File: config.mk
export PLATFORM = ihp-sg13g2
export DESIGN_NAME = mult_sequencer
export DESIGN_NICKNAME = d
export VERILOG_FILES = /design/src/rtl/mult_sequencer_pkg.sv /design/src/rtl/booth_recode.sv /design/src/rtl/mult_sequencer.sv
export SDC_FILE = /design/constraint.sdc
export NUM_CORES = 1
export LEC_CHECK = 0
export BUFFER_PORTS_ARGS = -buffer_cell sg13g2_buf_4
export CAP_MARGIN = 20
export CORE_MARGIN = 24
export CORE_UTILIZATION = 30
export DETAILED_ROUTE_END_ITERATION = 7
export PLACE_DENSITY = 0.58
export SYNTH_ARGS = -nofsm -noshare
export SYNTH_HDL_FRONTEND = slang
export SYNTH_HIERARCHICAL = 1
export SYNTH_SLANG_ARGS = --single-unit
File: constraint.sdc
create_clock -name clock -period 5.6 [get_ports clock]
set_clock_uncertainty 0.1 [all_clocks]
set_input_delay 1.12 -clock clock [delete_from_list [all_inputs] [get_ports clock]]
set_output_delay 1.12 -clock clock [all_outputs]
set_load 0.05 [all_outputs]
File: src/rtl/mult_sequencer_pkg.sv
// Shared definitions for the radix-4 Booth multiply sequencer.
package mult_sequencer_pkg;

  localparam int MULT_WIDTH  = 32;
  localparam int MULT_GROUPS = 16;
  localparam int COUNT_W     = 4;

  typedef enum logic [1:0] {
    IDLE = 2'b00,
    RUN  = 2'b01,
    DONE = 2'b10
  } state_t;

endpackage

File: src/rtl/booth_recode.sv
// Radix-4 Booth recoding of one 3-bit multiplier group into add-term controls.
module booth_recode
  import mult_sequencer_pkg::*;
(
  input  logic [2:0] group,
  output logic       SHIFT,
  output logic       SUB,
  output logic       NOTHING
);

  always_comb begin
    NOTHING = (group == 3'b000) || (group == 3'b111);
    SHIFT   = (group == 3'b011) || (group == 3'b100);
    SUB     = group[2] && !NOTHING;
  end

endmodule

File: src/rtl/mult_sequencer.sv
// Sequential signed multiplier: one radix-4 Booth group accumulated per cycle.
module mult_sequencer
  import mult_sequencer_pkg::*;
#(
  parameter int WIDTH  = MULT_WIDTH,
  parameter int GROUPS = MULT_GROUPS
) (
  input  logic             clock,
  input  logic             reset_n,
  input  logic             ctrl_MULT,
  input  logic             ctrl_cancel,
  input  logic [WIDTH-1:0] data_operandA,
  input  logic [WIDTH-1:0] data_operandB,
  output logic [WIDTH-1:0] data_result,
  output logic             data_exception,
  output logic             data_resultRDY,
  output logic             busy
);

  localparam int AW = 2 * WIDTH;

  state_t             state;
  logic [COUNT_W-1:0] count;
  logic [AW-1:0]      acc;
  logic [AW-1:0]      acc_next;
  logic [AW-1:0]      a_ext;
  logic [AW-1:0]      mag;
  logic [AW-1:0]      term;
  logic [WIDTH-1:0]   a_reg;
  logic [WIDTH-1:0]   b_reg;
  logic [WIDTH:0]     b_pad;
  logic [WIDTH:0]     hi;
  logic [COUNT_W:0]   pos;
  logic [2:0]         grp;
  logic               shift;
  logic               sub;
  logic               nothing;
  logic               overflow;
  logic               last;

  booth_recode u_recode (
    .group  (grp),
    .SHIFT  (shift),
    .SUB    (sub),
    .NOTHING(nothing)
  );

  // pos = 2*count is both the group's bit offset in {B,0} and the term's weight.
  always_comb begin
    b_pad    = {b_reg, 1'b0};
    pos      = {count, 1'b0};
    grp      = b_pad[pos +: 3];
    a_ext    = {{WIDTH{a_reg[WIDTH-1]}}, a_reg};
    mag      = shift ? (a_ext << 1) : a_ext;
    term     = nothing ? '0 : (sub ? ('0 - mag) : mag);
    acc_next = acc + (term << pos);
    hi       = acc_next[AW-1:WIDTH-1];
    overflow = !((hi == '0) || (hi == '1));
    last     = (count == COUNT_W'(GROUPS - 1));
  end

  always_ff @(posedge clock or negedge reset_n) begin
    if (!reset_n) begin
      state          <= IDLE;
      count          <= '0;
      acc            <= '0;
      a_reg          <= '0;
      b_reg          <= '0;
      data_result    <= '0;
      data_exception <= 1'b0;
      data_resultRDY <= 1'b0;
      busy           <= 1'b0;
    end else begin
      case (state)
        IDLE: begin
          if (ctrl_MULT) begin
            a_reg <= data_operandA;
            b_reg <= data_operandB;
            acc   <= '0;
            count <= '0;
            state <= RUN;
            busy  <= 1'b1;
          end
        end
        RUN: begin
          if (ctrl_cancel) begin
            state <= IDLE;
            count <= '0;
            busy  <= 1'b0;
          end else begin
            acc <= acc_next;
            if (last) begin
              state          <= DONE;
              data_result    <= acc_next[WIDTH-1:0];
              data_exception <= overflow;
              data_resultRDY <= 1'b1;
            end else begin
              count <= count + COUNT_W'(1);
            end
          end
        end
        DONE: begin
          data_resultRDY <= 1'b0;
          if (ctrl_MULT) begin
            a_reg <= data_operandA;
            b_reg <= data_operandB;
            acc   <= '0;
            count <= '0;
            state <= RUN;
          end else begin
            state <= IDLE;
            busy  <= 1'b0;
          end
        end
        default: begin
          state <= IDLE;
          busy  <= 1'b0;
        end
      endcase
    end
  end

endmodule
# Yosys cells after proc, flatten, opt, wreduce, memory -nomap -nowiden
# Index checks and enable logic that the tools add are counted.
# word_totals
wordCells,71
out_inout_bits,35
reg_bits,169
in_bits,68
# op_classes
mux,22
shifts,2
add_sub_neg,3
n_bitwise,1
n_reduce_logical,19
n_eq_ne,15
# ops
operator,count
$mux W64,4
$pmux W64 S2,1
$add A64 B64 Y64,1
$shl A64 B5 Y64,1
$sub A1 B33 Y34 const A,1
$eq A33 B33 Y1 const B,1
$logic_not A33 Y1,1
$shiftx A33 B6 Y3,1
$mux W32,1
$reduce_and A3 Y1,5
$mux W4,3
$ne A2 B2 Y1 const B,5
$pmux W4 S2,1
$eq A3 B3 Y1 const B,2
$mux W1,6
$mux W2,3
$ne A3 B3 Y1 const B,2
$pmux W2 S3,1
$add A4 B1 Y4 const B,1
$eq A4 B4 Y1 const B,1
$reduce_and A2 Y1,2
$reduce_bool A2 Y1,2
$eq A3 B2 Y1 const B,1
$logic_not A3 Y1,1
other kinds (11),14

# Longest topological paths before layout
# Gate-level depths: netlist of the first run.
# logic_depth
ltp_word,12
depth_mapped,50

# Hierarchy
# Netlist of the first run, hierarchy kept.
# by_module_without_submodules
module,seq_area_each_um2,area_each_um2,cells_each,n_inst
mult_sequencer,8279.1,31547.8,2455,1
booth_recode,0.0,63.5,7,1

# Worst setup path before layout of the first run
# Ideal clock, no wire load.
# synth_timing
path_type,flip-flop to flip-flop
start,register count[0]
end,register data_exception
setup_ns,0.123
required_ns,5.377
slack_ns,-0.452
synth_period_minus_slack_ns,6.052
path_stages_with_launch,46
arrival_time_ns,5.828
path_cell_list,dfrbpq_1 buf_2 buf_1 buf_1 buf_1 buf_1 mux4_1 mux4_1 or2_1 o21ai_1 buf_8 nor2b_1 buf_2 nor4_1 buf_2 nand3_1 buf_4 buf_4 (+10 left out) nor3_1 a221oi_1 o21ai_1 buf_4 a21oi_2 a221oi_1 o21ai_1 a21o_1 a21o_1 a221oi_1 buf_4 nand4_1 and4_1 buf_1 a21o_1 a221oi_1 a21oi_1 mux2_1
# synth_between
elab_chain_len,12
# synth_rtl
element,line,rtl
"start, declared",mult_sequencer.sv:23,logic [COUNT_W-1:0] count;
"start signal, assigned",mult_sequencer.sv:98,count <= count + COUNT_W'(1);
$shiftx A33 B6 Y3 (*),mult_sequencer.sv:52,grp = b_pad[pos +: 3];
net grp[0],mult_sequencer.sv:34,logic [2:0] grp;
$eq A3 B2 Y1 / $eq A3 B3 Y1 (equally long branches),booth_recode.sv:13,SHIFT = (group == 3'b011) || (group == 3'b100);
$logic_or A1 B1 Y1 (*),booth_recode.sv:13,
net shift,mult_sequencer.sv:35,logic shift;
$mux W32 (*),mult_sequencer.sv:54,mag = shift ? (a_ext << 1) : a_ext;
$sub A1 B33 Y34,mult_sequencer.sv:55,term = nothing ? '0 : (sub ? ('0 - mag) : mag);
$mux W64 (*) (2 in a row),mult_sequencer.sv:55,
$shl A64 B5 Y64 (*),mult_sequencer.sv:56,acc_next = acc + (term << pos);
$add A64 B64 Y64 (*),mult_sequencer.sv:56,
$eq A33 B33 Y1 / $logic_not A33 Y1 (equally long branches),mult_sequencer.sv:58,overflow = !((hi == '0) || (hi == '1));
$logic_or A1 B1 Y1 (*),mult_sequencer.sv:58,
$logic_not A1 Y1 (*),mult_sequencer.sv:58,
"end signal, assigned",mult_sequencer.sv:95,data_exception <= overflow;
"end, declared",mult_sequencer.sv:15,"output logic data_exception,"
# Mark *: on every way through the listed nets, which the timed path passes. The rest lies on a longest branch.
# A chain may end at the register's enable or synchronous reset.

# Final worst setup path of the first run
# Ends and elaborated chain as after synthesis.

==> results.json, run 1 <==
{
  "cts_tree": "built",
  "slowest_stage": "mux4_1",
  "finalHoldViolations": 0,
  "p_leak_nw": 4250,
  "max-slew-margin-rel_pct": 81.0,
  "grt_use_total_pct": 8.12,
  "ys_warn_count": 4,
  "arrival_ns": 5.93,
  "ant_nets": 0,
  "synth_common_cells": "buf_1 (248), o21ai_1 (238), nand2_1 (228)",
  "placed_area_sq_mm": 0.0364,
  "nets": 3202,
  "gp_congestion": 0.524,
  "grt_pass1_vias": 19600,
  "drt_pass1_iterations": 5,
  "multiInputGateArea_sq_mm": 0.0199,
  "rsz0062_at_grt": "true",
  "synth.area.top_cells": "dfrbpq_1 (26%), o21ai_1 (6.8%), mux2_1 (5.8%)",
  "tap_cells": 0,
  "numClockSinks": 169,
  "crit_type": "reg2reg",
  "fin_ws_ns": -0.238,
  "die_w_um": 373,
  "power-per-cell-area_mw_per_mm2": 265,
  "drive_gt1_share_pct": 10.4,
  "setup_violations": 2,
  "synth_top_area_cell": "dfrbpq_1",
  "largest_reg_flops": 64,
  "hold_class": "reg2reg",
  "hp-start": "data_result[20]$_DFFE_PN0P_",
  "wl_um": 87600,
  "die_height_um": 373,
  "synth_area_sq_mm": 0.0316,
  "die-area_sq_mm": 0.139,
  "cp-start-kind": "register",
  "synth_nets": 2530,
  "cts_buffers": 49,
  "violations": "max-fanout violations, negative setup slack",
  "final_area_sq_mm": 0.0394,
  "vias": 20000,
  "synth.most_common_cell": "buf_1",
  "drc_errors": 0,
  "period_share_pct": 104,
  "cts-root-buf": "buf_16",
  "setup-tns-final_ns": -0.408,
  "grt_antenna_before_repair": 0,
  "wl_per_cell_um": 27.9,
  "dr.first_iter.drc_count": 1394,
  "cts_htree_levels": 5,
  "rows": 85,
  "fin_crit_ns": 5.84,
  "drv_fanout": 1,
  "diodes": 0,
  "worstMarginPinSlew_ns": 0.475,
  "power_w": 0.0104,
  "port_buffers": 102,
  "status": "finished with violations",
  "grt_pass1_wl_um": 132000,
  "grt_max_degree": 17,
  "yosysSeqAreaShare_pct": 26.2,
  "regMostFlops": "acc",
  "end_kind": "register",
  "synthFlopType": "dfrbpq_1",
  "cp_common_cell": "a221oi_1",
  "ios": 103,
  "slew_violations": 0,
  "area_delta_synth_final_pct": 24.7,
  "grt_overflow": 0,
  "via_per_inst": 6.37,
  "synth_top_area_share_pct": 26.2,
  "core_area_sq_mm": 0.104,
  "syn_avg_cell_area_sq_um": 12.8,
  "dp_hpwl_um": 72700,
  "r2r_start": "count[0]$_DFFE_PN0P_",
  "final_util_pct": 37.8,
  "cp_max_fo": 8,
  "insertion_delay_ns": 0.32,
  "maxCapViolCount": 0,
  "cp_slowest_stage_delay_ns": 0.22,
  "seqCellArea_sq_mm": 0.00828,
  "path_clk_slew_ns": 0.02,
  "cp-startpoint": "count[0]$_DFFE_PN0P_",
  "syn_inst": 2462,
  "max_freq_mhz": 171,
  "peakVddDrop_v": 0.00733,
  "ys_ff_latch": 169,
  "cts_buffer_depth": 3,
  "crit_required_ns": 5.70,
  "synth.distinct_cells": 37,
  "nFillCells": 6870,
  "start_util_pct": 30.3
}
-- placed cells by master, fill, tap and decap left out, types with 11 or more instances in the layout --
cell | netlist | final
mux2_1 | 101 | 101
and2_1 | 68 | 68
nor4_1 | 24 | 19
and4_1 | 15 | 14
nand3_1 | 102 | 102
nor2_1 | 192 | 186
a21o_1 | 94 | 94
buf_4 | 28 | 115
xnor2_1 | 87 | 87
a22oi_1 | 75 | 75
or2_1 | 32 | 32
inv_1 | 92 | 100
nor3_2 | 3 | 11
dfrbpq_1 | 169 | 167
and3_1 | 39 | 37
nand3b_1 | 14 | 14
or3_1 | 24 | 24
xor2_1 | 32 | 32
nand4_1 | 54 | 54
o21ai_1 | 238 | 238
a221oi_1 | 88 | 88
buf_8 | 14 | 25
nand2_1 | 228 | 227
nand2b_1 | 50 | 49
nor2b_1 | 42 | 42
buf_1 | 248 | 747
buf_16 | 0 | 49
mux4_1 | 19 | 19
buf_2 | 65 | 89
nor3_1 | 66 | 58
a21oi_1 | 137 | 132
-- stage by stage --
stage / hold WS, ns / cells / worst slack [ns]
after CTS: 0.190 / 3106 / -0.124
final: 0.185 / 3141 / -0.238
after global placement: 0.177 / 3012 / -0.339
after global routing: 0.207 / 3141 / -0.624
after detailed placement: 0.179 / 3012 / -0.464
after floorplan: 0.167 / 2462 / 0.00862
-- cell type report --
| class | count | area share [%] |
|---|---|---|
| sequential | 169 | 21.0 |
| multi-input combinational | 1845 | 50.4 |
| clock inverter | 9 | 0.124 |
| inverter | 93 | 1.30 |
| timing repair buffer | 976 | 21.5 |
| clock buffer | 49 | 5.64 |
-- worst max-delay path: cells and delay by family (launching register included) --
kind                   cells  cell delay, ns
AO/OA/AOI/OAI             17            2.24
AND/OR/NAND/NOR            9            1.27
multiplexers               4            0.71
flip-flops                 1            0.21
buffers and inverters     12            1.21
-- logic make-up after synthesis --
group	synth area share [%]
AOI/OAI and AO/OA	21.3
xor gates and xnor gates	5.46
buffers and inverters	11.5
DFF	26.2
muxes	8.09
and+or+nand+nor	27.5
-- repair_timing --
action / in CTS / in global routing
cloned: 0 / 0
pin swaps: 45 / 72
gates resized for setup: 24 / 28
setup endpoints to repair: 4 / 7
hold buffers: 0 / 0
setup buffers: 36 / 37
endpoints found under the hold margin: 0 / 0
-- report_power, final --
part | internal, W | switching [W]
combinational | 0.00285 | 0.00357
sequential | 0.00201 | 0.000231
clock | 0.00127 | 0.000494
total | 0.00613 | 0.00429
-- path summary, 6_finish.rpt --
kind	end	slack (ns)	depth (start not counted)
max reg2reg	data_exception$_DFFE_PN0P_	-0.24	42
min in group asynchronous	b_reg[0]$_DFFE_PN0P_	0.90	1
max in group asynchronous	acc[9]$_DFFE_PN0P_	3.31	6
min reg2reg	data_result[20]$_DFFE_PN0P_	0.19	2
max	data_exception$_DFFE_PN0P_	-0.24	42
min	data_result[20]$_DFFE_PN0P_	0.19	2
-- metal layers --
metal | vias up | GRT usage, % | routed length, um
Metal1 | 10100 | - | -
Metal5 | - | 0 | 109
Metal3 | 708 | 14.1 | 42100
Metal4 | 10 | 0.210 | 4190
Metal2 | 9229 | 18.5 | 41200
(Power assumes the default switching activity.)
==> run 2, diff against run 1 <==
--- a/config.mk
+++ b/config.mk
@@ -5,7 +5,7 @@
 export SDC_FILE = /design/constraint.sdc
 export NUM_CORES = 1
 export LEC_CHECK = 0
-export BUFFER_PORTS_ARGS = -buffer_cell sg13g2_buf_4
+export BUFFER_PORTS_ARGS = -buffer_cell sg13g2_buf_2
 export CAP_MARGIN = 20
 export CORE_MARGIN = 24
 export CORE_UTILIZATION = 30
==> run 2 against run 1 <==
  * The run still ends with max-fanout violations, negative setup slack unresolved
  * Via count shrank 1.7%
  * Global-route usage decreased by 0.056 points
  * Combinational power decreased by 2%
  * Hold slack got worse by 0.0070 ns
  * Sequential power about the same
  * Utilization fell by 1.1 points
  * Design area decreased by 2.9%
  * Final cell count is 2.0% lower
  * Power is 1.1% lower
  * Sequential share of layout area increased by 0.62 points
  * Largest cell class unchanged
  * Highest routed layer unchanged
==> results.json, run 2 (same netlist as run 1, synthesis figures left out) <==
{
  "violations": "max-fanout violations, negative setup slack",
  "use_metal4_pct": 0.246,
  "gp_congestion": 0.518,
  "ant_nets": 0,
  "vias": 19700,
  "setup_violations": 2,
  "final_common_cell": "buf_1",
  "wl_um": 86800,
  "ctsHoldBuffers": 0,
  "die-area_sq_mm": 0.139,
  "cts-root-buf": "buf_16",
  "crit_required_ns": 5.69,
  "slowest_stage": "a221oi_1",
  "core_area_sq_mm": 0.104,
  "fin_crit_ns": 5.82,
  "drt_pass1_iterations": 7,
  "final_area_sq_mm": 0.0383,
  "port_buffers": 102,
  "numClockSinks": 169,
  "grt.metal2_usage_pct": 18.0,
  "max_freq_mhz": 172,
  "cts_tree": "built",
  "layout_common_cells": "buf_1 (697), o21ai_1 (238), nand2_1 (225), nor2_1 (186), buf_2 (183)",
  "arrival_ns": 5.91,
  "ios": 103,
  "nets": 3138,
  "max-slew-margin-rel_pct": 77.2,
  "grt_overflow": 0,
  "cts_buffer_depth": 3,
  "largest_reg_flops": 64,
  "grt_use_total_pct": 8.06,
  "status": "finished with violations",
  "fin_ws_ns": -0.220,
  "instances_no_fill": 3077,
  "power-per-cell-area_mw_per_mm2": 269,
  "cp_common_cell": "a221oi_1",
  "tap_cells": 0,
  "grt_antenna_before_repair": 0,
  "end_kind": "register",
  "p_leak_nw": 4310,
  "regMostFlops": "acc",
  "period_share_pct": 104,
  "maxCapViolCount": 0,
  "diodes": 0,
  "wl_metal3_um": 42100,
  "slew_violations": 0,
  "nFillCells": 6886,
  "rows": 85,
  "power_w": 0.0103,
  "metal4WireLength_um": 4630,
  "insertion_delay_ns": 0.33,
  "crit_buf_inv": 10,
  "die_w_um": 373,
  "place_inst": 2957,
  "rsz0062_at_grt": "true",
  "use_metal3_pct": 14.3,
  "drv_fanout": 1,
  "wl_metal2_um": 40100,
  "drc_errors": 0,
  "area_delta_synth_final_pct": 21.1,
  "finalHoldViolations": 0,
  "dp_hpwl_um": 71700,
  "peakVddDrop_v": 0.0133,
  "path_clk_slew_ns": 0.02,
  "busiest_layer": "Metal2",
  "hold_class": "reg2reg",
  "start_util_pct": 30.3,
  "die_height_um": 373,
  "grt_max_degree": 17,
  "cp_max_fo": 8,
  "grt_pass1_vias": 19700,
  "cts_htree_levels": 5,
  "cts_buffers": 49,
  "drive_gt1_share_pct": 10.2,
  "crit_type": "reg2reg",
  "critPathTopFamily": "compound AO/OA/AOI/OAI gates",
  "placed_area_sq_mm": 0.0353,
  "cp-start-kind": "register",
  "wl_per_cell_um": 28.2,
  "grt_pass1_wl_um": 132000,
  "cp_slowest_stage_delay_ns": 0.34,
  "worstMarginPinSlew_ns": 0.573,
  "dr.first_iter.drc_count": 1300,
  "via_per_inst": 6.39
}
==> run 2: cell count changes in the layout (fill, tap and decap cells not counted), moves of 5 or more <==
cell	delta
a21oi_2	+6
buf_1	-50
nor3_2	-5
buf_8	-7
a21oi_1	-6
buf_4	-102
buf_2	+94
nor3_1	+5
==> run 2: per-layer routing <==
layer | share of wire (%) | up-vias
Metal5 | 0.028 | -
Metal4 | 5.3 | 4
Metal3 | 48 | 711
Metal2 | 46 | 9016
Metal1 | - | 9941
==> run 2: per-stage QoR <==
step / hold slack [ns] / utilization [%] / setup TNS, ns / setup WS (ns)
finish: 0.178 / 36.7 / -0.277 / -0.220
global placement: 0.174 / 33.9 / -0.369 / -0.275
CTS: 0.183 / 36.4 / -0.0395 / -0.0395
global route: 0.190 / 36.7 / -1.70 / -0.599
detailed placement: 0.176 / 33.9 / -0.617 / -0.369
floorplan: 0.167 / - / 0 / 0.00862
==> run 2: final cells by class <==
cell class	instances	area (sq um)	share of cell area, %
Sequential cell	169	8280	21.6
Clock buffer	49	2220	5.80
Multi-Input combinational cell	1845	19900	51.8
Clock inverter	9	49.0	0.128
Inverter	93	512	1.34
Timing Repair Buffer	912	7380	19.3
==> run 2: what timing repair did <==
action | 4_1_cts | 5_1_grt
setup buffers | 37 | 28
endpoints found under the hold margin | 0 | 0
endpoints found under the setup margin | 2 | 6
pin swaps | 32 | 56
resized for setup | 24 | 26
==> run 2: final timing paths <==
path                                                   from                     endpoint  slack, ns  cells past startpoint
worst max-delay path                   count[0]$_DFFE_PN0P_   data_exception$_DFFE_PN0P_      -0.22                     39
worst min-delay path            data_result[31]$_DFFE_PN0P_  data_result[31]$_DFFE_PN0P_       0.18                      2
worst max register to register         count[0]$_DFFE_PN0P_   data_exception$_DFFE_PN0P_      -0.22                     39
worst min register to register  data_result[31]$_DFFE_PN0P_  data_result[31]$_DFFE_PN0P_       0.18                      2
max in group asynchronous                           reset_n          acc[18]$_DFFE_PN0P_       3.19                      6
min in group asynchronous                           reset_n         b_reg[0]$_DFFE_PN0P_       0.96                      1
==> run 2: where the power goes <==
group / total (W) / switching (W) / internal [W]
combinational: 0.00629 / 0.00351 / 0.00278
sequential: 0.00225 / 0.000238 / 0.00201
clock: 0.00178 / 0.000501 / 0.00127
total: 0.0103 / 0.00425 / 0.00607
==> run 2: tightest hold or removal path: cells and delay by family, from the launching register on <==
family	cells	cell delay [ns]
DFF	1	0.17
AOI/OAI and AO/OA	1	0.04
and+or+nand+nor	1	0.03
==> run 3, diff against run 2 <==
--- a/config.mk
+++ b/config.mk
@@ -10,7 +10,9 @@
 export CORE_MARGIN = 24
 export CORE_UTILIZATION = 30
 export DETAILED_ROUTE_END_ITERATION = 7
+export GPL_TIMING_DRIVEN = 0
 export PLACE_DENSITY = 0.58
+export SETUP_SLACK_MARGIN = 0.15
 export SYNTH_ARGS = -nofsm -noshare
 export SYNTH_HDL_FRONTEND = slang
 export SYNTH_HIERARCHICAL = 1
==> run 3 against run 2 <==
  * The run still ends with max-fanout violations, negative setup slack unresolved
  * Clock power about the same
  * Non-clock buffer count up 133
  * Sequential share of layout area down 1.9 points
  * Power up 14%
  * Global-route usage up 1.8 points
  * Die area unchanged
  * Hold slack worse by 0.00089 ns
  * Utilization up 3.5 points
  * Design area up 9.4%
  * Count of clock-buffer cells in the layout unchanged
  * Via count up 10%
  * Critical path type unchanged
==> results.json, run 3 (same netlist as run 1, synthesis figures left out) <==
{
  "period_share_pct": 134,
  "grt_max_degree": 17,
  "crit_required_ns": 5.70,
  "insertion_delay_ns": 0.34,
  "path_depth": 87,
  "tap_cells": 0,
  "die-area_sq_mm": 0.139,
  "instances_no_fill": 3210,
  "p_leak_nw": 4170,
  "status": "finished with violations",
  "arrival_ns": 7.59,
  "drc_errors": 0,
  "top_layer_used": "Metal5",
  "grt_overflow": 0,
  "cts_buffer_depth": 3,
  "dr.first_iter.drc_count": 1867,
  "cp-start-kind": "register",
  "grt_pass1_wl_um": 155000,
  "wl_metal3_um": 50000,
  "max-slew-margin-rel_pct": 84.0,
  "path_clk_slew_ns": 0.03,
  "cts-root-buf": "buf_16",
  "die_height_um": 373,
  "nFillCells": 6691,
  "power_w": 0.0118,
  "grt_antenna_before_repair": 2,
  "cp_common_cell": "buf_1",
  "numClockSinks": 169,
  "final_common_cell": "buf_1",
  "drv_fanout": 1,
  "regMostFlops": "acc",
  "dp_hpwl_um": 80800,
  "gp_congestion": 0.535,
  "vias": 21700,
  "nets": 3271,
  "start_util_pct": 30.3,
  "wl_per_cell_um": 34.1,
  "critPathTopFamily": "buffers and inverters",
  "ios": 103,
  "cts_buffers": 49,
  "crit_buf_inv": 73,
  "finalHoldViolations": 0,
  "peakVddDrop_v": 0.0116,
  "core_area_sq_mm": 0.104,
  "setup_violations": 42,
  "cp_slowest_stage_delay_ns": 0.24,
  "crit_type": "reg2reg",
  "ant_nets": 0,
  "violations": "max-fanout violations, negative setup slack",
  "maxCapViolCount": 0,
  "cts_htree_levels": 5,
  "via_per_inst": 6.75,
  "wl_metal2_um": 47900,
  "port_buffers": 102,
  "cp_max_fo": 8,
  "hold_class": "reg2reg",
  "rows": 85,
  "end_kind": "register",
  "slowest_stage": "mux4_1",
  "die_w_um": 373,
  "reg2regPathDepth": 87,
  "wl_um": 109000,
  "metal4WireLength_um": 11200,
  "diodes": 0,
  "slew_violations": 0,
  "power-per-cell-area_mw_per_mm2": 281,
  "largest_reg_flops": 64,
  "area_delta_synth_final_pct": 32.6,
  "layout_common_cells": "buf_1 (610), buf_2 (285), o21ai_1 (238), nand2_1 (211), nor2_1 (176)",
  "grt_use_total_pct": 9.89,
  "grt_pass1_vias": 20700,
  "fin_ws_ns": -1.89,
  "place_inst": 2721,
  "worstMarginPinSlew_ns": 0.402,
  "max_freq_mhz": 134,
  "drive_gt1_share_pct": 18.6,
  "rsz0062_at_grt": "true",
  "cts_tree": "built",
  "hold_depth": 2,
  "drt_pass1_iterations": 6,
  "fin_crit_ns": 7.49
}
## run 3: cell count changes in the layout (fill, tap and decap cells not counted), sizes merged
cell / previous run / this run
buf: 961 / 1094
## run 3: path summary, 6_finish.rpt
path,start,end,slack (ns)
max in group asynchronous,reset_n,b_reg[8]$_DFFE_PN0P_,3.31
min in group asynchronous,reset_n,acc[56]$_DFFE_PN0P_,1.16
max,count[1]$_DFFE_PN0P_,acc[20]$_DFFE_PN0P_,-1.89
min,data_result[7]$_DFFE_PN0P_,data_result[7]$_DFFE_PN0P_,0.18
max reg2reg,count[1]$_DFFE_PN0P_,acc[20]$_DFFE_PN0P_,-1.89
min reg2reg,data_result[7]$_DFFE_PN0P_,data_result[7]$_DFFE_PN0P_,0.18
## run 3: tightest hold or removal path, delay by kind of cell, from the launching register on
kind	cells	cell delay [ns]
flip-flops	1	0.17
AO/OA/AOI/OAI	1	0.04
AND/OR/NAND/NOR	1	0.04
## run 3: where the power goes
| group | internal [W] | switching (W) | total (W) |
|---|---|---|---|
| sequential | 0.00201 | 0.0000697 | 0.00208 |
| combinational | 0.00356 | 0.00435 | 0.00791 |
| clock | 0.00127 | 0.000514 | 0.00179 |
| total | 0.00684 | 0.00493 | 0.0118 |
## run 3: stage by stage
step	cell area (sq um)	setup slack [ns]	utilization, %	hold WS [ns]	TNS [ns]
4_1_cts	40600	-1.17	39.0	0.181	-19.27
3_5_place_dp	33900	-4.06	32.5	0.175	-196.37
6_report	41900	-1.89	40.2	0.177	-36.78
3_3_place_gp	32800	-1.22	31.4	0.172	-7.32
2_1_floorplan	31800	0.150	-	0.167	0
5_1_grt	41900	-1.97	40.2	0.197	-45.49
## run 3: timing repair
action,in CTS,in global routing
gates resized for setup,274,160
pin swaps,125,106
setup buffers,356,75
endpoints found under the setup margin,95,57
hold buffers,0,0
## run 3: final cells by class
class	count	area (sq um)	share of cell area [%]
inverters	93	515	1.23
clock inverters	9	49.0	0.117
clock buffers	49	2220	5.30
flip-flops and latches	169	8280	19.8
plain buffers	355	3850	9.19
multi-input cells	1845	20200	48.2
repair buffers	690	6800	16.2
## run 3: routing by layer
metal,track usage (%),vias up
Metal5,0,-
Metal4,1.31,45
Metal3,16.5,1288
Metal2,22.4,10100
Metal1,-,10200
